==> src/rtl/demultiplexer.sv <==
// Steers whole Avalon-ST packets from one input to two registered outputs by channel.
// Counts delivered packets per port and discarded orphan beats.
module demultiplexer #(
    parameter int DATA_WIDTH    = 32,
    parameter int EMPTY_WIDTH   = 2,
    parameter int CHANNEL_WIDTH = 1,
    parameter int CNT_WIDTH     = 16
) (
    input  logic                     clk,
    input  logic                     reset_n,
    input  logic [CHANNEL_WIDTH-1:0] avsi_channel,
    input  logic [DATA_WIDTH-1:0]    avsi_data,
    input  logic [EMPTY_WIDTH-1:0]   avsi_empty,
    input  logic                     avsi_valid,
    input  logic                     avsi_sop,
    input  logic                     avsi_eop,
    output logic                     avsi_ready,
    output logic [CHANNEL_WIDTH-1:0] avso_one_channel,
    output logic [DATA_WIDTH-1:0]    avso_one_data,
    output logic [EMPTY_WIDTH-1:0]   avso_one_empty,
    output logic                     avso_one_valid,
    output logic                     avso_one_sop,
    output logic                     avso_one_eop,
    input  logic                     avso_one_ready,
    output logic [CHANNEL_WIDTH-1:0] avso_two_channel,
    output logic [DATA_WIDTH-1:0]    avso_two_data,
    output logic [EMPTY_WIDTH-1:0]   avso_two_empty,
    output logic                     avso_two_valid,
    output logic                     avso_two_sop,
    output logic                     avso_two_eop,
    input  logic                     avso_two_ready,
    output logic [CNT_WIDTH-1:0]     pkt_cnt_one,
    output logic [CNT_WIDTH-1:0]     pkt_cnt_two,
    output logic [CNT_WIDTH-1:0]     drop_cnt,
    output logic                     err_pulse
);

    localparam logic [1:0] IDLE     = 2'd0;
    localparam logic [1:0] PASS_ONE = 2'd1;
    localparam logic [1:0] PASS_TWO = 2'd2;

    localparam logic [CNT_WIDTH-1:0] CNT_ONE = CNT_WIDTH'(1);
    localparam logic [CNT_WIDTH-1:0] CNT_MAX = '1;

    logic [1:0] state;
    logic [1:0] state_next;
    logic       can_one;
    logic       can_two;
    logic       can_both;
    logic       rdy;
    logic       accept;
    logic       route_one;
    logic       route_two;
    logic       orphan;
    logic       mid_sop;
    logic       to_two;

    assign can_one  = ~avso_one_valid | avso_one_ready;
    assign can_two  = ~avso_two_valid | avso_two_ready;
    assign can_both = can_one & can_two;
    assign to_two   = |avsi_channel;

    // A sop may target either port, so it waits until both can take a beat.
    always_comb begin
        rdy = 1'b0;
        case (state)
            PASS_ONE: rdy = can_one & (~avsi_sop | can_both);
            PASS_TWO: rdy = can_two & (~avsi_sop | can_both);
            default:  rdy = can_both;
        endcase
    end

    assign avsi_ready = reset_n & rdy;
    assign accept     = avsi_valid & avsi_ready;

    always_comb begin
        route_one  = 1'b0;
        route_two  = 1'b0;
        orphan     = 1'b0;
        mid_sop    = 1'b0;
        state_next = state;
        if (accept) begin
            if (avsi_sop) begin
                route_one = ~to_two;
                route_two = to_two;
                mid_sop   = (state != IDLE);
                if (avsi_eop)    state_next = IDLE;
                else if (to_two) state_next = PASS_TWO;
                else             state_next = PASS_ONE;
            end else if (state == PASS_ONE) begin
                route_one = 1'b1;
                if (avsi_eop) state_next = IDLE;
            end else if (state == PASS_TWO) begin
                route_two = 1'b1;
                if (avsi_eop) state_next = IDLE;
            end else begin
                orphan     = 1'b1;
                state_next = IDLE;
            end
        end
    end

    always_ff @(posedge clk or negedge reset_n) begin
        if (!reset_n) begin
            state     <= IDLE;
            err_pulse <= 1'b0;
            drop_cnt  <= '0;
        end else begin
            state     <= state_next;
            err_pulse <= orphan | mid_sop;
            if (orphan && drop_cnt != CNT_MAX)
                drop_cnt <= drop_cnt + CNT_ONE;
        end
    end

    always_ff @(posedge clk or negedge reset_n) begin
        if (!reset_n) begin
            avso_one_channel <= '0;
            avso_one_data    <= '0;
            avso_one_empty   <= '0;
            avso_one_valid   <= 1'b0;
            avso_one_sop     <= 1'b0;
            avso_one_eop     <= 1'b0;
            pkt_cnt_one      <= '0;
        end else begin
            if (avso_one_valid && avso_one_ready && avso_one_eop)
                pkt_cnt_one <= pkt_cnt_one + CNT_ONE;
            if (route_one) begin
                avso_one_channel <= avsi_channel;
                avso_one_data    <= avsi_data;
                avso_one_empty   <= avsi_empty;
                avso_one_sop     <= avsi_sop;
                avso_one_eop     <= avsi_eop;
                avso_one_valid   <= 1'b1;
            end else if (avso_one_ready) begin
                avso_one_valid <= 1'b0;
            end
        end
    end

    always_ff @(posedge clk or negedge reset_n) begin
        if (!reset_n) begin
            avso_two_channel <= '0;
            avso_two_data    <= '0;
            avso_two_empty   <= '0;
            avso_two_valid   <= 1'b0;
            avso_two_sop     <= 1'b0;
            avso_two_eop     <= 1'b0;
            pkt_cnt_two      <= '0;
        end else begin
            if (avso_two_valid && avso_two_ready && avso_two_eop)
                pkt_cnt_two <= pkt_cnt_two + CNT_ONE;
            if (route_two) begin
                avso_two_channel <= avsi_channel;
                avso_two_data    <= avsi_data;
                avso_two_empty   <= avsi_empty;
                avso_two_sop     <= avsi_sop;
                avso_two_eop     <= avsi_eop;
                avso_two_valid   <= 1'b1;
            end else if (avso_two_ready) begin
                avso_two_valid <= 1'b0;
            end
        end
    end

endmodule

==> config.mk <==
export PLATFORM = asap7
export DESIGN_NAME = demultiplexer
export DESIGN_NICKNAME = d
export VERILOG_FILES = /design/src/rtl/demultiplexer.sv
export SDC_FILE = /design/constraint.sdc
export NUM_CORES = 1
export LEC_CHECK = 0
export BUFFER_PORTS_ARGS = -buffer_cell BUFx3_ASAP7_75t_R
export CELL_PAD_IN_SITES_DETAIL_PLACEMENT = 1
export CELL_PAD_IN_SITES_GLOBAL_PLACEMENT = 2
export CORE_MARGIN = 1
export CORE_UTILIZATION = 36
export CORNER = BC
export CTS_CLUSTER_SIZE = 20
export DETAILED_ROUTE_END_ITERATION = 8
export PLACE_DENSITY = 0.94
export SETUP_SLACK_MARGIN = 20.0
export SYNTH_ARGS = -nofsm -noshare
export SYNTH_HDL_FRONTEND = slang
export SYNTH_SLANG_ARGS = --single-unit
==> constraint.sdc <==
# times in ps, capacitances in fF
create_clock -name clk -period 300 [get_ports clk]
set_input_delay 30 -clock clk [delete_from_list [all_inputs] [get_ports clk]]
set_output_delay 30 -clock clk [all_outputs]
set_load 3 [all_outputs]
==> summary.txt, run 1 <==
Outcome
  • Status: completed

CTS
  • Bufs on Longest Clock Path: 2
  • CTS clk-pin slew, worst paths: 12 ps
  • Clock sinks: 127
  • Post_cts resized: 0
  • Setup bufs post-CTS: 0
  • CTS Root Cell: BUFx4
  • Cts bufs inserted: 17
  • H-tree levels: 4
  • TritonCTS clock tree: done
  • Clock latency at the later pin of the worst-skew pair: 62 ps

Floorplan
  • # IOs: 168
  • Die width: 17.54 µm
  • Effective utilization at floorplan: 36.45%
  • Die ar.: 307.7 µm²
  • CORE AREA: 238.5 µm²
  • Row count: 57
  • Die Y: 17.54 µm

Global route
  • M4 Use GR: 3.336%
  • GR Layer Usage M2: 17.87%
  • Most Crowded Layer GR: M2
  • Largest net degree at the start of global routing: 87
  • First-pass GRT wire length: 3323 µm
  • Number of global-route vias before repair: 6,441
  • Grt ovf: 0
  • M3 Track Usage GR: 17.81%
  • Total global-route track usage: 8.459%

Power and ir drop
  • Pwr Total: 0.002590 W
  • Maximum vdd drop: 6.849 mV
  • Leak: 61.61 nW
  • Power per Cell Area: 21,480 nW/µm²

Worst setup path
  • WP data arrival: 238 ps
  • Startpoint Class: register
  • Worst path bufs/invs: 2
  • Worst-path cell chain: INVx1 -> AND3x1 -> NOR2x1 -> OA211x2 -> BUFx3
  • Worst setup EP type: output pin
  • Slowest-stage cell, CP: DFFASRHQNx1
  • CP peak stage delay: 64 ps
  • Kind of critical path: register to output pin
  • Critical Path RT: 270 ps
  • Top delay family on crit path: flip-flops
  • Max FO, Critical Path: 8

STA
  • Setup Skew: 3.855 ps
  • Final min period: 268.2 ps
  • Slew Limit Fails: 0
  • Final Setup Violations: 0
  • RSZ-0062 raised after global routing: false
  • Max-slew headroom: 55.31%
  • Final setup margin: 31.78 ps
  • Final worst path period share: 89.41%
  • Post-Route Setup TNS: 0 ps
  • Least-Margin Pin Slew: 143.0 ps
  • Final hold vios: 0
  • FMAX: 3728 MHz

Cells and area
  • Fraction of layout cells with a size suffix above 1: 39.94%
  • Diode count: 0
  • Multi-input gate area: 31.11 µm²
  • Non-filler cells in the finished layout: 1,078
  • Reg area: 48.14 µm²
  • Filler instances: 1,621
  • Layout Nets: 993
  • Syn-to-layout area delta: 38.67%

Detailed routing
  • Overall routed net length: 2095 µm
  • Drc violations: 0
  • Routed wire length per instance: 1.943 µm
  • DRT Pass-1 Iters: 3
  • Routed Antenna Nets: 0
  • M2 WL: 751 µm
  • M3 WL: 1084 µm
  • 1st-iter DRT viols: 102
  • Vias per cell: 6.057
  • Via count: 6,529
  • WL M4: 184 µm

Placement
  • Number of port buffers: 167
  • Placed cell count: 965
  • Post-DP HPWL: 1439 µm
  • Routability Congestion: 0.5245
  • Setup Slack @ Placement: 54.60 ps

Yosys
  • Cell variety after synth: 31
  • Ys async rst share: 100.0%
  • Synth area leader: DFFASRHQNx1
  • Most frequent cell after synthesis: INVx1
  • Synth top area share: 55.37%
  • Synth Instances: 574
  • Netlist Area Pre-Place: 86.94 µm²
  • Avg Inst Size Synth: 0.1515 µm²
  • Largest cells by area after synthesis: DFFASRHQNx1 (55%), INVx1 (6.6%), XNOR2x2 (5.5%)
  • Ys flop type: DFFASRHQNx1
  • Number of synthesized register bits: 127
  • Ys Warns: 1
  • Sequential-to-total area share from yosys stat: 55.37%
  • Post-synth top cells: INVx1 (131), DFFASRHQNx1 (127), AO21x1 (41), NAND2x1 (41)

Job
  • # Max-Cap Violations: 0

Min path
  • HP Class: input port to register
## registers in the layout (all words and copies together) (netlist names), 2 cells and up
signal,count
avso_two_empty,2
drop_cnt,16
avso_two_data,32
avso_one_empty,2
state,2
pkt_cnt_one,16
pkt_cnt_two,16
avso_one_data,32
## worst register-to-register path, delay by kind of cell (launching register included)
kind / cells / stage delay (ps)
flops: 1 / 51
simple gates: 4 / 163
xor+xnor: 1 / 21
## final cells by class
type / instances / area share (%)
flip-flops and latches: 127 / 39.93
multi-input cells: 291 / 25.81
repair buffers: 256 / 17.69
inverters: 131 / 4.753
tie cells: 127 / 4.608
clock buffers: 19 / 3.084
well taps: 114 / 2.757
clock inverters: 13 / 1.367
## path summary, 6_finish.rpt
path                                    from           endpoint  slack, ps  cells past startpoint
min in group asynchronous            reset_n  avso_one_data[21]          8                      4
max in group asynchronous            reset_n   avso_one_data[3]        158                      5
worst min-delay path            avsi_data[2]   avso_one_data[2]          3                      4
worst min register to register  drop_cnt[15]       drop_cnt[15]         42                      1
worst max register to register   drop_cnt[1]        drop_cnt[3]         49                      5
worst max-delay path                state[0]         avsi_ready         32                      5
## repair_timing
action | CTS | global route
hold endpoints to repair | 92 | 3
setup endpoints to repair | 0 | 0
hold buffers | 78 | 3
## stage by stage
stage,cell area (µm²),hold slack [ps],utilization (%)
3_3_place_gp,109.3,40.43,45.82
4_1_cts,120.3,0.09099,50.46
5_1_grt,120.6,0.1395,50.55
2_1_floorplan,92.45,13.10,-
3_5_place_dp,109.3,40.58,45.82
6_report,120.6,2.509,50.55
## where the power goes
group,total [W],internal [W],switching (W)
registers,0.000940,0.000816,0.000123
logic,0.000970,0.000493,0.000477
clock network,0.000680,0.000373,0.000307
total,0.00259,0.00168,0.000907
## kinds of logic after synthesis
group	share of synthesized area, %
buffers and inverters	8.804
AOI/OAI and AO/OA	11.27
and+or+nand+nor	16.37
other	0.05031
DFF	55.37
xor gates and xnor gates	8.133
## placed cells by master (no fill, tap or decap), drive strengths merged
| master | netlist | layout |
|---|---|---|
| AND2 | 7 | 7 |
| AND3 | 38 | 38 |
| AND4 | 1 | 1 |
| AO21 | 41 | 41 |
| AO22 | 1 | 1 |
| AO221 | 1 | 1 |
| AO31 | 1 | 1 |
| BUF | 24 | 275 |
| CKINVDC | 0 | 2 |
| DFFASRHQN | 127 | 127 |
| INV | 131 | 142 |
| NAND2 | 42 | 42 |
| NOR2 | 6 | 6 |
| NOR3 | 2 | 2 |
| OA21 | 38 | 38 |
| OA211 | 3 | 3 |
| OA31 | 1 | 1 |
| OAI21 | 7 | 7 |
| OAI22 | 3 | 3 |
| OR2 | 9 | 9 |
| OR3 | 21 | 21 |
| OR4 | 16 | 16 |
| OR5 | 10 | 10 |
| TIEHI | 1 | 127 |
| XNOR2 | 42 | 42 |
| XOR2 | 1 | 1 |
## per-layer routing
metal	up-vias	share of wire (%)
M2	3643	36
M4	111	8.8
M1	2417	-
M5	0	3.6
M3	358	52
M6	0	0
M7	-	0
Note: power is estimated with default switching activity, not from simulation.
==> run 2: changes to the inputs <==
- clock period: 300 -> 260 ps (I/O delays scaled with it)
==> summary.txt, run 2 (same netlist as run 1, synthesis figures left out) <==
STA
  • Least-Margin Pin Slew: 161.0 ps (+18.04 ps)
  • Final setup margin: 22.36 ps (-9.423 ps)
  • FMAX: 4208 MHz
  • Post-Route Setup TNS: 0 ps (unchanged)
  • Final min period: 237.6 ps
  • Final hold slack: -0.6652 ps (-3.174 ps)
  • Slew Limit Fails: 0 (unchanged)
  • Final Setup Violations: 0 (unchanged)
  • RSZ-0062 raised after global routing: true
  • Setup Skew: 4.169 ps (+0.3143 ps)
  • Final hold vios: 1 (+1)
  • Max-slew headroom: 49.67% (-5.6 points)
  • Final worst path period share: 91.40%

Worst setup path
  • Worst path bufs/invs: 2 (unchanged)
  • Top delay family on crit path: flip-flops
  • Worst R2R Setup Slack: 25 ps (-24 ps)
  • Critical Path RT: 234 ps (-36 ps)
  • CP peak stage delay: 53 ps (-11 ps)
  • Reg2Reg Depth: 5 (unchanged)
  • Reg2reg end: drop_cnt[13]
  • Worst setup path endpoint: avsi_ready
  • Critical path depth in cells: 5 (unchanged)
  • Startpoint Class: register
  • Kind of critical path: register to output pin
  • Launching point of the worst reg2reg path: drop_cnt[2]
  • WP data arrival: 212 ps (-27 ps)
  • Worst setup EP type: output pin
  • Worst-path cell chain: INVx2 -> AND3x2 -> NOR2x1 -> OA211x2 -> BUFx6f
  • Slowest-stage cell, CP: DFFASRHQNx1
  • Max FO, Critical Path: 5 (-3)
  • Crit path from: state[0]

Cells and area
  • Leading cell type in the layout, fill and taps excluded: BUFx3
  • Largest regs: avso_one_data x32, avso_two_data x32
  • Fraction of layout cells with a size suffix above 1: 42.21% (+2.3 points)
  • Diode count: 0 (unchanged)
  • Syn-to-layout area delta: 42.21%
  • Layout Nets: 1,024 (+3.1%)
  • Non-filler cells in the finished layout: 1,109 (+2.9%)
  • Filler instances: 1,673 (+3.2%)
  • Finished Cell Area: 123.6 µm² (+2.6%)
  • Commonest cells after routing, fill and taps aside: BUFx3 (180), INVx1 (130), DFFASRHQNx1 (127), TIEHIx1 (127), BUFx2 (103)

Job
  • # Max-Cap Violations: 0 (unchanged)

Placement
  • Number of port buffers: 167 (unchanged)
  • Placed cell count: 970 (+0.52%)
  • Setup Slack @ Placement: 13.67 ps (-40.93 ps)
  • Routability Congestion: 0.5300 (+1.0%)
  • Area after DPL: 109.8 µm² (+0.45%)
  • Post-DP HPWL: 1437 µm (-0.12%)

CTS
  • H-tree levels: 4 (unchanged)
  • TritonCTS clock tree: done
  • Bufs on Longest Clock Path: 2 (unchanged)
  • CTS clk-pin slew, worst paths: 12 ps (about the same)
  • Clock sinks: 127 (unchanged)
  • CTS Root Cell: BUFx4
  • Cts bufs inserted: 17 (unchanged)
  • Clock latency at the later pin of the worst-skew pair: 62 ps (about the same)

Global route
  • Grt ovf: 0 (unchanged)
  • First-pass GRT wire length: 3328 µm (+0.15%)
  • Total global-route track usage: 8.489% (+0.030 points)
  • Number of global-route vias before repair: 6,600 (+2.5%)
  • Largest net degree at the start of global routing: 129 (+48%)

Power and ir drop
  • Maximum vdd drop: 7.122 mV (+4.0%)
  • Power per Cell Area: 24,560 nW/µm² (+14%)
  • Leak: 64.40 nW (+4.5%)

Min path
  • HP Class: input port to asynchronous set/reset pin

Detailed routing
  • Routed Antenna Nets: 0 (unchanged)
  • Drc violations: 0 (unchanged)
  • DRT Pass-1 Iters: 4 (+1)
  • Via count: 6,676 (+2.3%)
  • Routed wire length per instance: 1.904 µm (-2.1%)
  • Vias per cell: 6.020 (-0.61%)
  • 1st-iter DRT viols: 80 (-22%)
  • Overall routed net length: 2111 µm (+0.76%)

Floorplan
  • Row count: 57 (unchanged)
  • CORE AREA: 238.5 µm² (unchanged)
  • # IOs: 168 (unchanged)
  • Die width: 17.54 µm (unchanged)
  • Effective utilization at floorplan: 36.45% (unchanged)
  • Die ar.: 307.7 µm² (unchanged)
  • Die Y: 17.54 µm (unchanged)

Outcome
  • Violated checks: hold timing
  • Status: finished, violations left
[run 2: how the worst min path moves through the flow]
stage                  start                end  slack [ps]  depth (start not counted)
2_1_floorplan        reset_n   avso_one_channel           9                          0
3_3_place_gp        avsi_eop           state[1]          36                          2
3_5_place_dp        avsi_eop           state[1]          36                          2
6_report             reset_n       avso_two_eop        -0.7                          3
5_1_grt        avsi_data[16]  avso_two_data[16]         0.3                          4
4_1_cts        avsi_data[27]  avso_two_data[27]         0.1                          4
[run 2: metal layers]
metal | vias to the layer above | wire (µm) | GRT usage (%)
M7 | - | 0 | 0
M6 | 0 | 0 | 0
M5 | 0 | 97 | 3.081
M4 | 116 | 174 | 3.362
M3 | 351 | 1080 | 17.74
M2 | 3728 | 758 | 17.42
M1 | 2481 | - | -
[run 2: cell type report]
| type | instances | area [µm²] | area share (%) |
|---|---|---|---|
| Tap cell | 114 | 3.324 | 2.689 |
| Clock buffer | 20 | 3.907 | 3.160 |
| Multi-Input combinational cell | 291 | 31.27 | 25.29 |
| Clock inverter | 12 | 1.779 | 1.439 |
| Inverter | 131 | 5.745 | 4.646 |
| Tie cell | 127 | 5.555 | 4.493 |
| Timing Repair Buffer | 287 | 23.91 | 19.34 |
| Sequential cell | 127 | 48.14 | 38.94 |
[run 2: power by group]
group	switching (W)	leakage, nW	internal (W)
Clock	0.000347	4.61	0.000451
Combinational	0.000563	44.9	0.000595
Sequential	0.000139	14.9	0.000942
[run 2: timing repair]
action | CTS | global route
setup buffers | 3 | 2
hold buffers | 86 | 16
hold endpoints to repair | 80 | 27
endpoints found under the setup margin | 9 | 7
gates resized for setup | 1 | 7
pin swaps | 0 | 3
[run 2: through the flow]
stage	util, %	hold WS, ps	power (W)
3_3_place_gp	46.03	36.05	0.002190
3_5_place_dp	46.03	36.15	0.002202
6_report	51.84	-0.6652	0.003037
2_1_floorplan	-	9.097	0.001763
4_1_cts	51.21	0.1454	0.003047
5_1_grt	51.84	0.3298	0.003138
[run 2: worst min-delay path, cell delays in order]
cell,delay (ps)
BUFx2,11
BUFx3,13
BUFx6f,24
